--- config.mk ---
export PLATFORM = ihp-sg13g2
export DESIGN_NAME = conway_gen_engine_flat
export DESIGN_NICKNAME = d
export VERILOG_FILES = /design/src/rtl/conway_pkg.sv /design/src/rtl/conway_gen_engine_if.sv /design/src/rtl/conway_cell.sv /design/src/rtl/conway_row.sv /design/src/rtl/conway_gen_engine.sv /design/src/flat_wrapper.sv
export SDC_FILE = /design/constraint.sdc
export NUM_CORES = 2
export LEC_CHECK = 0
export BUFFER_PORTS_ARGS = -buffer_cell sg13g2_buf_2
export CORE_UTILIZATION = 55
export CTS_CLUSTER_DIAMETER = 30
export DETAILED_ROUTE_END_ITERATION = 8
export PLACE_DENSITY = 0.84
export SLEW_MARGIN = 20
export SYNTH_ARGS = -nofsm -noshare
export SYNTH_HDL_FRONTEND = slang
export SYNTH_SLANG_ARGS = --single-unit
--- constraint.sdc ---
create_clock -name clk -period 2.3 [get_ports clk]
set_input_delay 0.23 -clock clk [delete_from_list [all_inputs] [get_ports clk]]
set_output_delay 0.23 -clock clk [all_outputs]
set_load 0.01 [all_outputs]
--- src/rtl/conway_pkg.sv ---
// rtl/conway_pkg.sv - shared rule constants, FSM states and row-wrap helper for the generation engine
package conway_pkg;

    localparam logic [3:0] BIRTH_COUNT = 4'd3;
    localparam logic [3:0] SURVIVE_MIN = 4'd2;
    localparam logic [3:0] SURVIVE_MAX = 4'd3;

    typedef enum logic [1:0] {
        IDLE,
        PRIME,
        RUN,
        COMMIT
    } state_t;

    // Folds a virtual row index in [0, 2*height) back into [0, height)
    function automatic int unsigned wrap_row(input int unsigned idx, input int unsigned height);
        return (idx >= height) ? idx - height : idx;
    endfunction

endpackage

--- src/rtl/conway_gen_engine_if.sv ---
// rtl/conway_gen_engine_if.sv - host row load/read port bundle for the generation engine
interface conway_gen_engine_if #(
    parameter int WIDTH  = 16,
    parameter int ROW_AW = 4
) ();
    logic              host_we;
    logic              host_re;
    logic [ROW_AW-1:0] host_addr;
    logic [WIDTH-1:0]  host_wdata;
    logic [WIDTH-1:0]  host_rdata;
    logic              host_rvalid;

    modport master (
        output host_we, host_re, host_addr, host_wdata,
        input  host_rdata, host_rvalid
    );

    modport slave (
        input  host_we, host_re, host_addr, host_wdata,
        output host_rdata, host_rvalid
    );
endinterface

--- src/rtl/conway_cell.sv ---
// rtl/conway_cell.sv - single-cell life rule from the eight neighbour states
module conway_cell
    import conway_pkg::*;
(
    input  logic       alive,
    input  logic [7:0] nbrs,
    output logic       next_alive
);
    logic [3:0] sum;

    // Neighbour count; at most 8 so 4 bits never overflow
    always_comb begin
        sum = '0;
        for (int i = 0; i < 8; i++) begin
            sum = sum + {3'b000, nbrs[i]};
        end
    end

    assign next_alive = (sum == BIRTH_COUNT) ||
                        (alive && (sum >= SURVIVE_MIN) && (sum <= SURVIVE_MAX));
endmodule

--- src/rtl/conway_row.sv ---
// rtl/conway_row.sv - combinational next-row from a three-row window, column edges dead or toroidal
module conway_row #(
    parameter int WIDTH = 16
) (
    input  logic [WIDTH-1:0] above,
    input  logic [WIDTH-1:0] cur,
    input  logic [WIDTH-1:0] below,
    input  logic             wrap,
    output logic [WIDTH-1:0] next_row
);
    // ext[j] holds column j-1, so ext[0] is column -1 and ext[WIDTH+1] is column WIDTH
    logic [WIDTH+1:0] ext_a, ext_c, ext_b;

    assign ext_a = {wrap & above[0], above, wrap & above[WIDTH-1]};
    assign ext_c = {wrap & cur[0],   cur,   wrap & cur[WIDTH-1]};
    assign ext_b = {wrap & below[0], below, wrap & below[WIDTH-1]};

    for (genvar i = 0; i < WIDTH; i++) begin : g_cell
        conway_cell u_cell (
            .alive      (ext_c[i+1]),
            .nbrs       ({ext_a[i+2:i], ext_c[i+2], ext_c[i], ext_b[i+2:i]}),
            .next_alive (next_row[i])
        );
    end
endmodule

--- src/rtl/conway_gen_engine.sv ---
// rtl/conway_gen_engine.sv - ping-pong row-parallel life engine; CONWAY_POP_COUNT_EN adds pop_count
module conway_gen_engine
    import conway_pkg::*;
#(
    parameter int WIDTH  = 16,
    parameter int HEIGHT = 16,
    parameter int ROW_AW = 4,
    parameter int GEN_W  = 16
) (
    input  logic                clk,
    input  logic                resetn,
    input  logic                start,
    input  logic                wrap,
    output logic                busy,
    output logic                done,
    output logic [GEN_W-1:0]    gen_count,
`ifdef CONWAY_POP_COUNT_EN
    output logic [$clog2(WIDTH*HEIGHT+1)-1:0] pop_count,
`endif
    conway_gen_engine_if.slave  host
);
    localparam int                DEPTH      = 2 ** ROW_AW;
    localparam logic [ROW_AW:0]   H_L        = (ROW_AW+1)'(HEIGHT);
    localparam logic [ROW_AW:0]   TWO        = (ROW_AW+1)'(2);
    localparam logic [ROW_AW-1:0] LAST_ROW   = ROW_AW'(HEIGHT - 1);
    localparam logic [ROW_AW-1:0] PRIME_LAST = ROW_AW'(2);

    logic [WIDTH-1:0]  mem [2][DEPTH];
    state_t            state;
    logic              disp_sel;
    logic              wrap_q;
    logic [ROW_AW-1:0] cnt;
    logic [WIDTH-1:0]  above_q, cur_q, rd_q, next_row;
    logic [ROW_AW-1:0] rd_row;
    logic              rd_zero;
    logic              host_wr_ok;

    assign host_wr_ok = host.host_we && !busy && ({1'b0, host.host_addr} < H_L);

    // Window read address: PRIME fetches rows H-1, 0, 1; RUN fetches row r+2, zeroed off-grid without wrap
    always_comb begin
        rd_row  = '0;
        rd_zero = 1'b1;
        if (state == PRIME) begin
            rd_row  = ROW_AW'(wrap_row(32'(cnt) + HEIGHT - 1, HEIGHT));
            rd_zero = (cnt == '0) && !wrap_q;
        end else if (state == RUN) begin
            rd_row  = ROW_AW'(wrap_row(32'(cnt) + 2, HEIGHT));
            rd_zero = !wrap_q && (({1'b0, cnt} + TWO) >= H_L);
        end
    end

    // Host writes land in the display buffer, engine writes in the work buffer; never both in one cycle
    always_ff @(posedge clk) begin
        if (host_wr_ok)
            mem[disp_sel][host.host_addr] <= host.host_wdata;
        if (state == RUN)
            mem[~disp_sel][cnt] <= next_row;
    end

    // Registered engine read port; returns pre-write data on same-address collision
    always_ff @(posedge clk or negedge resetn) begin
        if (!resetn)
            rd_q <= '0;
        else
            rd_q <= rd_zero ? '0 : mem[disp_sel][rd_row];
    end

    // Registered host read port, always from the display buffer
    always_ff @(posedge clk or negedge resetn) begin
        if (!resetn) begin
            host.host_rdata  <= '0;
            host.host_rvalid <= 1'b0;
        end else begin
            host.host_rvalid <= host.host_re;
            if (host.host_re)
                host.host_rdata <= ({1'b0, host.host_addr} < H_L) ? mem[disp_sel][host.host_addr] : '0;
        end
    end

    conway_row #(.WIDTH(WIDTH)) u_row (
        .above    (above_q),
        .cur      (cur_q),
        .below    (rd_q),
        .wrap     (wrap_q),
        .next_row (next_row)
    );

    // Sequencer: IDLE -> PRIME (3 reads) -> RUN (one row per cycle) -> COMMIT (swap buffers)
    always_ff @(posedge clk or negedge resetn) begin
        if (!resetn) begin
            state     <= IDLE;
            busy      <= 1'b0;
            done      <= 1'b0;
            gen_count <= '0;
            disp_sel  <= 1'b0;
            wrap_q    <= 1'b0;
            cnt       <= '0;
            above_q   <= '0;
            cur_q     <= '0;
        end else begin
            done <= 1'b0;
            if (state == PRIME || state == RUN) begin
                above_q <= cur_q;
                cur_q   <= rd_q;
            end
            case (state)
                IDLE: begin
                    if (start) begin
                        state  <= PRIME;
                        busy   <= 1'b1;
                        wrap_q <= wrap;
                        cnt    <= '0;
                    end
                end
                PRIME: begin
                    cnt <= cnt + 1'b1;
                    if (cnt == PRIME_LAST) begin
                        state <= RUN;
                        cnt   <= '0;
                    end
                end
                RUN: begin
                    cnt <= cnt + 1'b1;
                    if (cnt == LAST_ROW) begin
                        state <= COMMIT;
                        done  <= 1'b1;
                    end
                end
                COMMIT: begin
                    disp_sel  <= ~disp_sel;
                    gen_count <= gen_count + 1'b1;
                    busy      <= 1'b0;
                    state     <= IDLE;
                end
                default: state <= IDLE;
            endcase
        end
    end

`ifdef CONWAY_POP_COUNT_EN
    localparam int PC_W = $clog2(WIDTH*HEIGHT+1);
    logic [PC_W-1:0] pop_acc, row_pop;

    // Live cells in the row being written this cycle
    always_comb begin
        row_pop = '0;
        for (int i = 0; i < WIDTH; i++) begin
            row_pop = row_pop + PC_W'(next_row[i]);
        end
    end

    // Accumulate over RUN, publish at COMMIT
    always_ff @(posedge clk or negedge resetn) begin
        if (!resetn) begin
            pop_acc   <= '0;
            pop_count <= '0;
        end else begin
            if (state == IDLE)
                pop_acc <= '0;
            else if (state == RUN)
                pop_acc <= pop_acc + row_pop;
            else if (state == COMMIT)
                pop_count <= pop_acc;
        end
    end
`endif
endmodule
--- src/flat_wrapper.sv ---
// flat-port wrapper written by rule: the top's interface ports become plain ports
module conway_gen_engine_flat import conway_pkg::*;
#(
    parameter int WIDTH  = 16,
    parameter int HEIGHT = 16,
    parameter int ROW_AW = 4,
    parameter int GEN_W  = 16
)
  (clk, resetn, start, wrap, busy, done, gen_count, host_host_we, host_host_re, host_host_addr, host_host_wdata, host_host_rdata, host_host_rvalid);
  conway_gen_engine_if #(.WIDTH(WIDTH), .ROW_AW(ROW_AW)) host_i ();
  input  logic clk;
  input  logic resetn;
  input  logic start;
  input  logic wrap;
  output logic busy;
  output logic done;
  output logic [GEN_W-1:0] gen_count;
  input wire logic [$bits(host_i.host_we)-1:0] host_host_we;
  input wire logic [$bits(host_i.host_re)-1:0] host_host_re;
  input wire logic [$bits(host_i.host_addr)-1:0] host_host_addr;
  input wire logic [$bits(host_i.host_wdata)-1:0] host_host_wdata;
  output wire logic [$bits(host_i.host_rdata)-1:0] host_host_rdata;
  output wire logic [$bits(host_i.host_rvalid)-1:0] host_host_rvalid;
  assign host_i.host_we = host_host_we;
  assign host_i.host_re = host_host_re;
  assign host_i.host_addr = host_host_addr;
  assign host_i.host_wdata = host_host_wdata;
  assign host_host_rdata = host_i.host_rdata;
  assign host_host_rvalid = host_i.host_rvalid;
  conway_gen_engine #(.WIDTH(WIDTH), .HEIGHT(HEIGHT), .ROW_AW(ROW_AW), .GEN_W(GEN_W)) u_core (.clk(clk), .resetn(resetn), .start(start), .wrap(wrap), .busy(busy), .done(done), .gen_count(gen_count), .host(host_i));
endmodule
==> run summary <==
The run gives 0.559 as the initial cell density of the core. The logs give 5464 for the number of standard cells in the layout, taps in and fillers out and 0.679 for the core utilization of the finished layout. The average instance in the mapped netlist occupies 16.2 sq um.

The setup check on the worst reg-to-reg path leaves a slack of -80 ps. Counting I/O delays and the setup requirement, the final critical path takes 2380 ps. Summed over all cells, the static leakage comes to 3400 nW.

Highest net fanout along the worst path: 6. The repair_antennas step left the layout with diodes totalling 0. The vertical die dimension was 395 um. Count of vias placed by the detailed router: 43784. The tree is rooted in a buf_16. The count of state elements after synthesis is 603. Critical path capture point type: a register. TritonCTS built the clock tree. The tools report the setup slack after layout as -81.1 ps.

In this run the number of H-tree levels came out at 5. Leaving out fill and tap cells, the most frequent cells in the layout are o21ai_1 (667), buf_1 (649), dfrbpq_1 (602). From synthesis to final layout, the design area changed by 21.6%.

In this run the critical register-to-register path is captured at u_core.rd_q[12]. The run gives 0 as the number of hold violations in the final report. The sequential cell area is 0.0295 sq mm, and the delay contributed by the slowest stage of the critical path is 310 ps. In this run the critical register-to-register path is launched from u_core.cnt[0].

Dividing the detail-routed wire length by the instance count gives 43.9 um. STA puts the critical path data arrival time at 2670 ps. Leaving out fill and tap cells, the most frequent cell in the layout is o21ai_1. Tap insertion was completed with 0 tapcells. The run gives 0.420 GHz as the maximum frequency from static timing analysis. The number of antenna violations at the first check in global routing came out at 0.

The post-CTS clock slew at the launch and capture registers of the worst setup and hold paths is 20 ps. The tools report the highest ir drop seen on vdd as 0.0320 V. The logs give 0 for the number of nets with antenna violations after detailed routing and 39510 for the via count of the first global-routing pass. The multi-input combinational cells in the finished layout cover a total of 0.0353 sq mm.

The power per standard cell area is 859 mW/mm^2. For the worst flop-to-flop path, the logic depth is 10. The first global-routing pass estimated 338000 um of wire. The floorplan step defined a die boundary enclosing 0.156 sq mm.

The run gives 94 as the floorplan row count. The run gives -134 ps as the summed negative setup slack over all endpoints. The capture endpoint of the worst hold path was u_core.busy.

The final reports fail on max-fanout violations, negative setup slack. The worst setup slack after placement was -53.5 ps; the instance count along the most critical hold path was 3. The tool flagged a number of max-cap violations equal to 0. In this run the worst hold path is classified as primary input to register. Summing all placed instances gives a cell area of 0.0759 sq mm. The tools report the cell total after placement as 5132. On the final layout, the worst clock skew is 12.9 ps. For the final cell area excluding filler cells, the log shows 0.0869 sq mm. The signal on the critical path passes through nor2b_1, a22oi_1, nor2_1, buf_1, buf_1, nand3_1, nand4_1, buf_1, nand3_1, buf_2.

The most used flip-flop cell after synthesis is dfrbpq_1. During I/O placement, the number of pins put on the boundary was 61. For the worst-skew pair, the clock arrives at the later sink with an insertion delay of 410 ps.

The total global routing track utilization was 0.193; the detailed-route DRC error count was 0. The smallest hold slack is 92.3 ps. The total clock sinks was 603; the actual transition at the worst max-transition pin was 653 ps. The tools report the synthesized instance count as 4398. By instance count, the cell type seen most on the critical path is buf_1.

The share of the yosys chip area belonging to registers was 0.413. For the number of max-slew violations in the final report, the log shows 0. The die is 395 um wide. Launch instance of the worst min-delay path: start. The setup path with the least slack is of type register to register. The run gives 2580 ps as the data required time at the worst endpoint.

The filler cells instantiated in the layout total 5344. Summed over all layers, the global routing overflow is 0. Summed over all layers, the routed wires come to 240000 um. The run gives 0.740 as the worst relative slew slack. The flow ran to the end, but the final reports show violations. Setup violations remaining at the end of the flow were counted as 5. Number of I/O port buffers: 60. The period utilization was 1.04; the detailed-routing iteration count for the pre-antenna-repair pass was 5. Post-synth design cell area: 0.0715 sq mm. Using the TritonRoute via totals, the vias-per-cell ratio works out to 8.01.

The max-fanout violation count was 1; the total power after layout was 74.6 mW. The worst setup path is launched from a register. Counting distinct cell types in the post-synthesis netlist gives 38.

The worst-path cell with the longest stage delay is a22oi_1. The detailed router finished its first iteration with 6285 violations. The layout cell share with drive strength beyond 1 came out at 0.0924.

Half-perimeter wire length after detailed placement: 170000 um. After the last flow step, the layout net total stands at 5374. The tools report the clock tree buffer depth as 4. Setup repair after global routing could not meet its margin everywhere. The core region is 0.128 sq mm. The yosys synthesis warning count is 1.

At the end of routability-driven placement, the weighted congestion stood at 0.710. Buffers inserted during clock tree synthesis total 203. Entering global routing, the biggest net connects 17 pins.
==> power breakdown <==
| group | switching [mW] | internal, mW |
|---|---|---|
| sequential | 3.00 | 19.1 |
| combinational | 20.7 | 12.1 |
| clock | 5.29 | 14.4 |
| total | 29.0 | 45.6 |
==> timing repair <==
item	4_1_cts	5_1_grt
endpoints found under the setup margin	43	58
pin swaps	0	7
gates resized for setup	3	7
hold endpoints to repair	1	0
hold buffers	1	0
setup buffers	1	9
==> layout make-up <==
class | count | share of cell area
sequential | 603 | 0.340
inverter | 71 | 0.00445
clock buffer | 237 | 0.118
clock inverter | 84 | 0.00645
multi-input combinational | 3096 | 0.406
tie | 512 | 0.0428
timing repair buffer | 861 | 0.0822
==> flip-flops by register name, summed over array words and instances, names as in the netlist, 2 cells and up <==
name / count
u_core.cnt: 4
u_core.host.host_rdata: 16
u_core.mem: 512
u_core.cur_q: 16
u_core.rd_q: 16
u_core.above_q: 16
u_core.gen_count: 16
u_core.state: 2
==> layer usage <==
metal	vias up	wire, um	GRT usage
Metal3	5224	94100	0.278
Metal5	-	8520	0.0160
Metal2	19892	89800	0.427
Metal4	624	47300	0.0709
Metal1	18044	-	-
==> cell usage after synthesis (34+ instances only) <==
cell type | instances | area, sq um
mux2_1 | 250 | 4540
inv_1 | 71 | 386
buf_8 | 39 | 920
nor2_1 | 227 | 1650
nand4_1 | 34 | 370
dfrbpq_1 | 603 | 29500
and2_1 | 59 | 535
buf_1 | 303 | 2200
nand3_1 | 181 | 1640
a21oi_1 | 155 | 1410
a221oi_1 | 85 | 1230
xor2_1 | 35 | 508
nand2b_1 | 53 | 481
mux4_1 | 130 | 4950
a22oi_1 | 476 | 5160
xnor2_1 | 82 | 1190
o21ai_1 | 667 | 6050
nor3_1 | 73 | 662
buf_2 | 206 | 1870
nand2_1 | 456 | 3310
buf_4 | 59 | 856
==> how the worst max path moves through the flow <==
stage / cells past startpoint / startpoint / endpoint
4_1_cts: 10 / u_core.cnt[1] / u_core.rd_q[2]
3_3_place_gp: 10 / u_core.rd_q[10] / u_core.mem[0][122]
6_report: 10 / u_core.cnt[0] / u_core.rd_q[12]
3_5_place_dp: 11 / u_core.rd_q[10] / u_core.mem[1][58]
5_1_grt: 10 / u_core.cnt[0] / u_core.rd_q[12]
2_1_floorplan: 11 / u_core.rd_q[0] / u_core.mem[1][176]
==> critical path, delay by kind of cell, from the launching register on <==
| family | cells | cell delay [ps] |
|---|---|---|
| AND/OR/NAND/NOR | 5 | 910 |
| buffers and inverters | 4 | 810 |
| AO/OA/AOI/OAI | 1 | 310 |
| flip-flops | 1 | 230 |
==> logic make-up after synthesis <==
| kind of cell | synth area share |
|---|---|
| flops | 0.413 |
| mux | 0.133 |
| buf+inv | 0.0934 |
| simple gates | 0.139 |
| other cells | 0.000102 |
| compound gates | 0.197 |
| xor+xnor | 0.0238 |
(Power assumes the default switching activity.)
